### src/rtl/fetch_pc_gen.sv
// fetch_pc_gen - dual-slot fetch next-PC generator.
//
// F1 holds pc_q. It is presented to the BTB (currentPC/currentPC2) and to
// instruction memory (imem_addr). The BTB answers one cycle later, so the
// answer lines up with the pair that has just moved into F2. F2 resolves
// the prediction for that pair and shows it to decode. A predicted-taken
// pair reloads pc_q from its target and costs one bubble. A branch-pipe
// redirect overrides everything else.
//
// Ports
//   clk, reset              clock; synchronous active-high reset
//   stall_in                decode cannot take the current pair
//   redirect_en/_pc         mispredict redirect from the branch pipe
//   btb_taken/_predictedPC  BTB answer for slot0 (PC looked up last cycle)
//   btb_taken2/_predictedPC2  BTB answer for slot1
//   currentPC/currentPC2    BTB lookup PCs (pc_q, pc_q+4)
//   imem_addr               instruction fetch address (pc_q)
//   out_valid0/1, out_pc    F2 pair to decode
//   out_pred_taken/_slot/_target  resolved prediction for the F2 pair
module fetch_pc_gen #(
    parameter logic [0:31] RESET_PC = 32'h0000_0000,
    parameter logic [0:31] PC_STEP  = 32'd8
) (
    input  logic        clk,
    input  logic        reset,
    input  logic        stall_in,
    input  logic        redirect_en,
    input  logic [0:31] redirect_pc,
    input  logic        btb_taken,
    input  logic [0:31] btb_predictedPC,
    input  logic        btb_taken2,
    input  logic [0:31] btb_predictedPC2,
    output logic [0:31] currentPC,
    output logic [0:31] currentPC2,
    output logic [0:31] imem_addr,
    output logic        out_valid0,
    output logic        out_valid1,
    output logic [0:31] out_pc,
    output logic        out_pred_taken,
    output logic        out_pred_slot,
    output logic [0:31] out_pred_target
);

    typedef enum logic [1:0] {RUN, HOLD, BUBBLE} state_e;

    typedef struct packed {
        logic        t0;
        logic [0:31] tgt0;
        logic        t1;
        logic [0:31] tgt1;
    } pred_t;

    state_e      state_q, state_d;
    logic [0:31] pc_q, pc_d;
    logic [0:31] f2_pc_q, f2_pc_d;
    logic        f2_valid_q, f2_valid_d;
    logic        fresh_q, fresh_d;
    pred_t       pred_q, pred_d;

    pred_t       pred_eff;
    logic        pair_valid;
    logic        take;
    logic        take_slot;
    logic [0:31] take_tgt;

    function automatic logic [0:31] align(input logic [0:31] a);
        align = {a[0:29], 2'b00};
    endfunction

    // Resolve the F2 pair. The live BTB answer belongs to this pair only in
    // the first cycle it sits in F2. After that, the BTB is looking at
    // pc_q, so the copy latched in that first cycle is used instead.
    always_comb begin
        pred_eff   = fresh_q ? {btb_taken, btb_predictedPC, btb_taken2, btb_predictedPC2}
                             : pred_q;
        pair_valid = f2_valid_q && (state_q != BUBBLE);
        take       = 1'b0;
        take_slot  = 1'b0;
        take_tgt   = '0;
        if (pair_valid) begin
            if (pred_eff.t0) begin
                take     = 1'b1;
                take_tgt = pred_eff.tgt0;
            end else if (pred_eff.t1) begin
                take      = 1'b1;
                take_slot = 1'b1;
                take_tgt  = pred_eff.tgt1;
            end
        end
    end

    always_comb begin
        state_d    = state_q;
        pc_d       = pc_q;
        f2_pc_d    = f2_pc_q;
        f2_valid_d = f2_valid_q;
        fresh_d    = 1'b0;
        pred_d     = fresh_q ? pred_eff : pred_q;

        if (redirect_en) begin
            pc_d       = align(redirect_pc);
            f2_valid_d = 1'b0;
            state_d    = BUBBLE;
        end else if (stall_in && pair_valid) begin
            // Hold everything. pc_q keeps being looked up, and the latched
            // prediction stands in for the stale BTB answer.
            state_d = HOLD;
        end else if (take) begin
            // The pair fetched this cycle (pc_q) is on the wrong path, so it
            // is dropped.
            pc_d       = align(take_tgt);
            f2_valid_d = 1'b0;
            state_d    = BUBBLE;
        end else begin
            f2_pc_d    = pc_q;
            f2_valid_d = 1'b1;
            fresh_d    = 1'b1;
            pc_d       = align(pc_q + PC_STEP);
            state_d    = RUN;
        end
    end

    always_ff @(posedge clk) begin
        if (reset) begin
            state_q    <= RUN;
            pc_q       <= align(RESET_PC);
            f2_pc_q    <= '0;
            f2_valid_q <= 1'b0;
            fresh_q    <= 1'b0;
            pred_q     <= '0;
        end else begin
            state_q    <= state_d;
            pc_q       <= pc_d;
            f2_pc_q    <= f2_pc_d;
            f2_valid_q <= f2_valid_d;
            fresh_q    <= fresh_d;
            pred_q     <= pred_d;
        end
    end

    assign currentPC       = pc_q;
    assign currentPC2      = pc_q + 32'd4;
    assign imem_addr       = pc_q;
    assign out_valid0      = pair_valid;
    assign out_valid1      = pair_valid && !(take && !take_slot);
    assign out_pc          = f2_pc_q;
    assign out_pred_taken  = take;
    assign out_pred_slot   = take_slot;
    assign out_pred_target = take_tgt;

endmodule
### config.mk
export PLATFORM = asap7
export DESIGN_NAME = fetch_pc_gen
export DESIGN_NICKNAME = d
export VERILOG_FILES = /design/src/rtl/fetch_pc_gen.sv
export SDC_FILE = /design/constraint.sdc
export NUM_CORES = 1
export LEC_CHECK = 0
export ABC_AREA = 1
export ABC_CLOCK_PERIOD_IN_PS = 380
export BUFFER_PORTS_ARGS = -buffer_cell BUFx2_ASAP7_75t_R
export CAP_MARGIN = 30
export CORE_AREA = 1 1 22.4 22.6
export CORNER = BC
export CTS_CLUSTER_DIAMETER = 8
export DETAILED_ROUTE_END_ITERATION = 8
export DIE_AREA = 0 0 23.4 23.6
export GPL_TIMING_DRIVEN = 0
export SETUP_SLACK_MARGIN = 40.0
export SYNTH_ARGS = -nofsm -noshare
export SYNTH_HDL_FRONTEND = slang
export SYNTH_SLANG_ARGS = --single-unit
### constraint.sdc
# times in ps, capacitances in fF
create_clock -name clk -period 380 [get_ports clk]
set_clock_uncertainty 20 [all_clocks]
set_input_delay 57 -clock clk [delete_from_list [all_inputs] [get_ports clk]]
set_output_delay 57 -clock clk [all_outputs]
set_load 3 [all_outputs]
==> results.yml, run 1 <==
route:
  ant_nets: 0
  viasPerCell: 6.48
  route.m4.wl_um: 352
  wl_m3_mm: 1.68
  wl_per_cell_um: 2.55
  dr.pass1.iters: 4
  route.detailed.drc: 0
  num_vias: 9538
  wirelength_mm: 3.76
  m2Wirelength_mm: 1.48
  drtIter0Drc: 163
setup_path:
  cp-start-kind: "flop"
  cp.arrival_ps: 257
  slowest_delay_ps: 37
  cp.required_ps: 303
  cp_slowest_cell: "DFFHQNx1"
  crit_family: "simple AND/OR/NAND/NOR gates"
  path_buf_inv: 3
  reg2regPathDepth: 9
  crit_chain: "BUFx6f > NOR2x2 > NAND2x2 > NOR2x2 > BUFx3 > AND3x2 > AOI21x1 > OAI21x1 > OAI21x1 > BUFx2"
  crit_cells: 10
  path_class: "flop to output pin"
  end_kind: "output pin"
  path_max_fanout: 4
floorplan:
  dieArea_um2: 552
  io_pins: 266
  die_h_um: 23.6
  start_util_pct: 24.9
  die_x_um: 23.4
  core_region_area_um2: 455
  rows: 79
pwr:
  total_power_mw: 1.93
  p_per_area_nw_per_um2: 12600
  ir_worst_vdd_v: 0.00429
  leakagePower_nw: 94.0
clock_tree:
  cts.sinks: 130
  clk_pin_slew_ps: 11
  cts_tree: "built"
  insertion_delay_ps: 61
  cts_buffer_depth: 2
  htree_levels: 4
  cts_made_buffers: 17
  cts-root-buf: "BUFx8"
grt:
  grt_pass1_vias: 8879
  globalRouteTotalUtil_pct: 8.12
  grt_first_pass_wirelength_mm: 5.39
  gr-total-overflow: 0
  grt_max_degree: 17
timing:
  fin_crit_sh_pct: 87.9
  holdWs_ps: 2.77
  rsz0062_at_grt: "yes"
  finalSetupTns_ps: 0
  max_clock_freq_mhz: 2990
  finalSetupViolCount: 0
  slew_viol_final: 0
  max_slew_margin_pct: 82.4
  worst_pin_slew_ps: 56.2
  hold_violations: 0
  period_minus_slack_ps: 334
yosys:
  ys_warn_count: 1
  yosysUniqueCellTypes: 27
  yosys.area.top_type: "DFFHQNx1"
  ys_seq_area_share_pct: 33.5
  syn_inst: 953
  synth_top_area_share_pct: 33.5
  synth_area_leaders: "DFFHQNx1 (34%), NOR2x1 (14%), AO21x1 (11%)"
  syn_area_um2: 113
  synth_seq_cells: 130
  syn_area_per_cell_um2: 0.119
final_layout:
  post-route-util_pct: 33.7
  fin_nets: 1404
  n_antenna_cell: 0
  area_delta_synth_final_pct: 35.3
  final_area_um2: 153
  drive_gt1_share_pct: 44.3
placement:
  dp_hpwl_mm: 3.10
  portBuffers: 253
  place.gp.congestion: 0.561
  placed_cell_area_um2: 136
flow_run:
  maxCapViolCount: 0
run_status:
  outcome: "complete, no violations"
worst_hold_path:
  holdPathStages: 4
  worstHoldPathType: "primary input to flop"
## registers in the layout (all words and copies together), names as in the netlist
register    cells
f2_valid_q      1
fresh_q         1
pred_q         66
state_q         2
currentPC      30
out_pc         30
## synthesized netlist by cell type (all sizes together)
master,number
OA211,1
NOR3,2
BUF,108
OAI21,44
OA21,10
INV,81
AND2,25
NOR2,181
OR2,20
NAND2,66
XOR2,21
NAND3,9
AND3,10
OAI22,29
AOI21,68
AO21,144
DFFHQN,130
TIELO,1
AND4,3
## worst min-delay path, delay by kind of cell
family | cells | cell delay [ps]
compound gates | 1 | 13
buf+inv | 1 | 11
simple gates | 2 | 13
## worst paths after layout
kind                        startpoint            end  slack, ps
hold / removal    btb_predictedPC2[26]      pred_q[5]          3
setup / recovery         currentPC[28]  currentPC2[0]         46
hold reg to reg             out_pc[17]     out_pc[17]         16
setup reg to reg               fresh_q      out_pc[1]        111
## cells by family (layout without fill, tap and decap cells)
family,count (synthesis),after routing,share of synthesized area [%]
buffers and inverters,189,544,10.5
other,1,8,0.0387
AOI/OAI and AO/OA,296,296,27.4
xor gates and xnor gates,21,21,2.98
DFF,130,130,33.5
and+or+nand+nor,316,316,25.5
## per-stage QoR
step,instances,setup WS (ps)
3_5_place_dp,1371,56.5
6_report,1473,46.0
5_1_grt,1473,36.2
4_1_cts,1451,40.0
2_1_floorplan,960,93.5
3_3_place_gp,1371,56.4
## where the power goes
part	internal, mW	total [mW]	leakage, nW	switching [mW]
clock	0.576	0.861	8.14	0.284
sequential	0.575	0.601	21.3	0.0257
combinational	0.202	0.471	64.6	0.268
total	1.35	1.93	94.0	0.578
## per-layer routing
layer	share of wire [%]	GRT usage (%)
M2	39	18.4
M3	45	15.1
M4	9.4	2.79
M5	6.7	3.76
M6	0	0
M7	0	0
## final cells by class
cell class | instances | area (um^2)
buffer | 108 | 9.03
clock buffer | 22 | 7.29
clock inverter | 10 | 1.14
fill | 2215 | 302
inverter | 81 | 3.65
multi-input combinational | 633 | 64.6
sequential | 130 | 38.0
tap | 158 | 4.61
tie | 8 | 0.350
timing repair buffer | 323 | 24.4
## cells in the final DEF, fill, tap and decap left out, drive strengths merged, types with 10 or more instances in the layout
cell	n
AND2	25
AND3	10
AO21	144
AOI21	68
BUF	453
DFFHQN	130
INV	90
NAND2	66
NOR2	181
OA21	10
OAI21	44
OAI22	29
OR2	20
XOR2	21
## timing repair
item | 4_1_cts | 5_1_grt
hold buffers | 31 | 0
gates resized for setup | 34 | 32
setup endpoints to repair | 43 | 40
hold endpoints to repair | 31 | 0
setup buffers | 17 | 22
pin swaps | 10 | 20
Power figures use the tool's default switching activity.
==> run 2: changes to the inputs <==
--- a/config.mk
+++ b/config.mk
@@ -9,11 +9,11 @@
 export ABC_CLOCK_PERIOD_IN_PS = 380
 export BUFFER_PORTS_ARGS = -buffer_cell BUFx2_ASAP7_75t_R
 export CAP_MARGIN = 30
-export CORE_AREA = 1 1 22.4 22.6
+export CORE_AREA = 1 1 17.2 29.5
 export CORNER = BC
 export CTS_CLUSTER_DIAMETER = 8
 export DETAILED_ROUTE_END_ITERATION = 8
-export DIE_AREA = 0 0 23.4 23.6
+export DIE_AREA = 0 0 18.2 30.5
 export GPL_TIMING_DRIVEN = 0
 export SETUP_SLACK_MARGIN = 40.0
 export SYNTH_ARGS = -nofsm -noshare
==> run 2 against run 1 <==
- the run now ends with hold timing unresolved
- combinational power is 0.8% higher
- via count decreased by 0.50%
- sequential share of layout area fell by 0.43 points
- utilization up 0.39 points
- register-to-register slack worse by 14 ps
- count of clock-buffer cells in the layout rose by 7
- flip-flop and latch count unchanged
- worst setup slack worse by 6.3 ps
- routed wire length is 4.2% higher
- critical endpoint is now currentPC2[15]
- total power is essentially flat
- non-clock buffer count rose by 13
==> results.yml, run 2 (synthesis gave the netlist of run 1 again) <==
run_status:
  outcome: "complete, but fails checks"
  violations: "hold timing"
floorplan:
  io_pins: 266
  die_x_um: 18.2
  die_h_um: 30.5
  dieArea_um2: 555
  core_region_area_um2: 458
  rows: 105
  start_util_pct: 24.7
timing:
  slew_viol_final: 0
  finalSetupTns_ps: 0
  hold_violations: 1
  worst_pin_slew_ps: 66.8
  period_minus_slack_ps: 340
  fin_crit_sh_pct: 89.6
  max_clock_freq_mhz: 2940
  rsz0062_at_grt: "yes"
  fin_ws_ps: 39.7
  finalSetupViolCount: 0
  holdWs_ps: -0.521
  max_slew_margin_pct: 79.1
grt:
  grt_use_m2_pct: 17.1
  grt_use_m4_pct: 3.67
  globalRouteTotalUtil_pct: 8.45
  grt_use_m3_pct: 17.2
  grt_max_degree: 17
  grt_first_pass_wirelength_mm: 5.52
  busiest_layer: "M3"
  gr-total-overflow: 0
  grt_pass1_vias: 9017
route:
  dr.pass1.iters: 4
  wl_per_cell_um: 2.55
  wirelength_mm: 3.92
  route.detailed.drc: 0
  drtIter0Drc: 127
  viasPerCell: 6.17
  ant_nets: 0
  num_vias: 9490
clock_tree:
  htree_levels: 4
  clk_pin_slew_ps: 11
  cts.sinks: 130
  cts-root-buf: "BUFx8"
  insertion_delay_ps: 65
  cts_made_buffers: 17
  cts_tree: "built"
  cts_buffer_depth: 2
final_layout:
  seq_area_um2: 38.0
  drive_gt1_share_pct: 45.1
  largest_reg_flops: 66
  final_common_cell: "BUFx2"
  regMostFlops: "pred_q"
  layout_common_cells: "BUFx2 (360), NOR2x1 (167), AO21x1 (143), DFFHQNx1 (122), INVx1 (77)"
  n_antenna_cell: 0
  num-fill-cells: 2242
  fin_nets: 1417
  multi_input_area_um2: 65.0
  area_delta_synth_final_pct: 37.7
setup_path:
  cp-start-kind: "flop"
  r2r-start: "fresh_q"
  path_class: "flop to output pin"
  path_max_fanout: 5
  cp.required_ps: 303
  cp.arrival_ps: 263
  timing.rr.end: "out_pc[1]"
  reg2regPathDepth: 10
  end_kind: "output pin"
  rrSetupSlack_ps: 97
worst_hold_path:
  hold_path_end: "currentPC[14]"
  holdPathStages: 4
  worstHoldPathType: "primary input to flop"
  worstHoldStart: "redirect_pc[14]"
placement:
  post-place-ws_ps: 51.4
  dp_hpwl_mm: 3.23
  place.gp.congestion: 0.602
  portBuffers: 253
flow_run:
  maxCapViolCount: 0
pwr:
  ir_worst_vdd_v: 0.00450
  p_per_area_nw_per_um2: 12400
  leakagePower_nw: 94.9
run 2: critical path, cell delays in order (launching register included):
cell and delay [ps]:
DFFHQNx1 38, BUFx6f 15, NOR2x2 13, NAND2x2 15
NOR2x2 17, NAND2x2 17, BUFx6f 17, NOR2x2 7
XOR2x2 26, AO21x1 13, BUFx3 15
run 2: cell type report:
class	count	share of cell area, %
plain buffers	108	5.56
tie cells	8	0.225
repair buffers	336	16.6
inverters	81	2.34
well taps	210	3.93
clock inverters	3	0.140
multi-input cells	633	41.7
clock buffers	29	5.09
flip-flops and latches	130	24.4
run 2: timing repair:
| item | 4_1_cts | 5_1_grt |
|---|---|---|
| hold endpoints to repair | 33 | 5 |
| gates resized for setup | 31 | 47 |
| endpoints found under the setup margin | 35 | 44 |
| gates cloned | 1 | 0 |
| hold buffers | 33 | 5 |
| pin swaps | 9 | 21 |
| setup buffers | 18 | 26 |
run 2: routing by layer:
layer / routed length, um / up-vias
M1: - / 3747
M2: 1360 / 5037
M3: 1910 / 569
M4: 444 / 131
M5: 194 / 4
M6: 0 / 2
M7: 7 / -
run 2: worst max-delay path by stage:
stage,cells past startpoint,start,end,slack (ps)
after floorplan,8,currentPC[27],currentPC2[4],94
after global placement,10,currentPC[28],currentPC2[4],51
after detailed placement,10,currentPC[28],currentPC2[4],51
after CTS,9,currentPC[28],currentPC2[6],40
after global routing,10,currentPC[28],currentPC2[3],32
final,10,currentPC[28],currentPC2[15],40
run 2: metrics by stage:
| stage | utilization (%) | hold WS, ps | instances | power [mW] | area, um^2 |
|---|---|---|---|---|---|
| final | 34.0 | -0.521 | 1538 | 1.93 | 156 |
| after global routing | 34.0 | 0.0641 | 1538 | 1.98 | 156 |
| after CTS | 33.1 | 0.107 | 1507 | 1.93 | 152 |
| after detailed placement | 30.1 | 16.3 | 1423 | 1.06 | 138 |
| after global placement | 30.1 | 16.0 | 1423 | 1.06 | 138 |
| after floorplan | - | 15.1 | 960 | 0.938 | 113 |
run 2: report_power, final:
part	switching [mW]	internal, mW
registers	0.0250	0.576
clock network	0.260	0.596
logic	0.271	0.205
total	0.555	1.38
==> run 3: changes to the inputs <==
--- a/config.mk
+++ b/config.mk
@@ -6,11 +6,12 @@
 export NUM_CORES = 1
 export LEC_CHECK = 0
 export ABC_AREA = 1
-export ABC_CLOCK_PERIOD_IN_PS = 380
+export ABC_CLOCK_PERIOD_IN_PS = 287
 export BUFFER_PORTS_ARGS = -buffer_cell BUFx2_ASAP7_75t_R
 export CAP_MARGIN = 30
 export CORE_AREA = 1 1 17.2 29.5
 export CORNER = BC
+export CTS_BUF_LIST = BUFx2_ASAP7_75t_R
 export CTS_CLUSTER_DIAMETER = 8
 export DETAILED_ROUTE_END_ITERATION = 8
 export DIE_AREA = 0 0 18.2 30.5
==> constraint.sdc (replaced) <==
# times in ps, capacitances in fF
create_clock -name clk -period 287 [get_ports clk]
set_clock_uncertainty 20 [all_clocks]
set_input_delay 43.05 -clock clk [delete_from_list [all_inputs] [get_ports clk]]
set_output_delay 43.05 -clock clk [all_outputs]
set_load 3 [all_outputs]
==> run 3 against run 2 <==
- the run ends with setup timing unresolved
- final cell count increased by 19%
- register-to-register slack got worse by 96 ps
- sequential share of layout area decreased by 3.8 points
- flip-flop and latch count unchanged
- worst hold slack improved by 6.9 ps
- non-clock buffer count increased by 294
- critical path depth unchanged
- via count increased by 17%
- combinational power increased by 78%
- utilization increased by 6.4 points
- highest routed layer unchanged
==> results.yml, run 3 (synthesis gave the netlist of run 1 again) <==
final_layout:
  num-fill-cells: 2303
  fin_nets: 1711
  area_delta_synth_final_pct: 63.4
  final_area_um2: 185
  seq_area_um2: 38.1
  regMostFlops: "pred_q"
  layout_common_cells: "BUFx2 (467), BUFx3 (174), NOR2x1 (159), AO21x1 (142), DFFHQNx1 (118)"
  multi_input_area_um2: 66.8
  n_antenna_cell: 0
  largest_reg_flops: 66
  drive_gt1_share_pct: 58.4
  final_common_cell: "BUFx2"
floorplan:
  die_h_um: 30.5
  core_region_area_um2: 458
  rows: 105
  dieArea_um2: 555
  start_util_pct: 24.7
  die_x_um: 18.2
  io_pins: 266
route:
  num_vias: 11072
  dr.pass1.iters: 4
  wirelength_mm: 4.36
  viasPerCell: 6.04
  wl_per_cell_um: 2.38
  route.detailed.drc: 0
  m2Wirelength_mm: 1.47
  drtIter0Drc: 151
  route.m4.wl_um: 405
  ant_nets: 0
  wl_m3_mm: 2.32
clock_tree:
  cts_tree: "built"
  cts.sinks: 130
  htree_levels: 4
  insertion_delay_ps: 65
  cts_buffer_depth: 2
  cts_made_buffers: 17
  clk_pin_slew_ps: 32
  cts-root-buf: "BUFx2"
grt:
  globalRouteTotalUtil_pct: 9.21
  gr-total-overflow: 0
  grt_pass1_vias: 10317
  grt_first_pass_wirelength_mm: 6.08
  grt_max_degree: 17
worst_hold_path:
  worstHoldPathType: "primary input to flop"
timing:
  fin_crit_sh_pct: 115
  rsz0062_at_grt: "yes"
  hold_violations: 0
  finalSetupViolCount: 59
  max_clock_freq_mhz: 3020
  worst_pin_slew_ps: 59.5
  slew_viol_final: 0
  period_minus_slack_ps: 331
  max_slew_margin_pct: 81.4
  finalSetupTns_ps: -1674
  fin_ws_ps: -43.8
placement:
  dp_hpwl_mm: 3.25
  post-place-ws_ps: -8.01
  place.gp.congestion: 0.603
  portBuffers: 253
  placed_cell_area_um2: 138
pwr:
  total_power_mw: 2.04
  combinationalPowerShare_pct: 41.5
  sequentialPowerShare_pct: 38.5
  p_sw_mw: 0.746
  p_int_mw: 1.30
  p_clk_share_pct: 20.0
  p_per_area_nw_per_um2: 11000
  leakagePower_nw: 126
  p_sw_share_pct: 36.5
  ir_worst_vdd_v: 0.00431
setup_path:
  cp-start-kind: "flop"
  path_class: "flop to output pin"
  cp.required_ps: 224
  rrSetupSlack_ps: 0.4
  cp.arrival_ps: 268
  end_kind: "output pin"
  path_max_fanout: 5
run_status:
  outcome: "complete, but fails checks"
  violations: "setup timing"
flow_run:
  maxCapViolCount: 0
## run 3: cell types whose count changed in the layout (fill, tap and decap cells not counted), moves of 7 or more
cell,delta
BUFx12f,+19
BUFx16f,-16
BUFx2,+107
BUFx3,+105
BUFx6f,+72
INVx1,-28
INVx2,+19
INVx3,+7
NOR2x1,-8
NOR2x2,+8
## run 3: through the flow
stage,utilization (%),cells,hold WS (ps)
global route,40.4,1832,-0.260
detailed placement,30.2,1423,16.3
finish,40.4,1832,6.41
CTS,38.5,1773,0.0861
floorplan,-,960,15.1
global placement,30.2,1423,16.0
## run 3: power groups by stage
stage	Clock, mW	Combinational, mW	Sequential [mW]
detailed placement	0	0.595	0.813
finish	0.408	0.847	0.787
global placement	0	0.593	0.813
CTS	0.414	0.783	0.786
global route	0.436	0.878	0.790
floorplan	0	0.433	0.809
## run 3: final timing paths
check,start,end,depth (start not counted)
setup / recovery,currentPC[28],currentPC2[9],10
hold / removal,btb_predictedPC[11],pred_q[53],6
setup reg to reg,fresh_q,out_pc[26],14
hold reg to reg,out_pc[11],out_pc[11],1
## run 3: area by class of cell
cell class                      instances  area share, %
Clock inverter                         14          0.607
Clock buffer                           18          0.710
Multi-Input combinational cell        633           36.1
Buffer                                108           6.24
Tap cell                              210           3.31
Sequential cell                       130           20.6
Timing Repair Buffer                  630           29.8
Tie cell                                8          0.189
Inverter                               81           2.42
## run 3: routing by layer
metal,track usage [%],share of wire [%],vias to the layer above
M7,0,0.023,-
M6,0,0,2
M5,2.99,3.9,2
M4,3.17,9.3,139
M3,20.2,53,647
M2,18.1,34,5952
M1,-,-,4330
## run 3: worst max-delay path: stages, from the launching register on
cell and delay (ps):
DFFHQNx1 41, BUFx6f 16, NOR2x2 11, BUFx6f 15, NAND3x2 13, BUFx3 19
NOR2x2 8, AND3x2 26, NAND2x1 8, XOR2x2 24, BUFx3 16
## run 3: timing repair
item	4_1_cts	5_1_grt
endpoints found under the hold margin	95	11
gates cloned	12	2
pin swaps	78	102
hold buffers	194	11
gates resized for setup	279	104
endpoints found under the setup margin	118	145
setup buffers	112	46
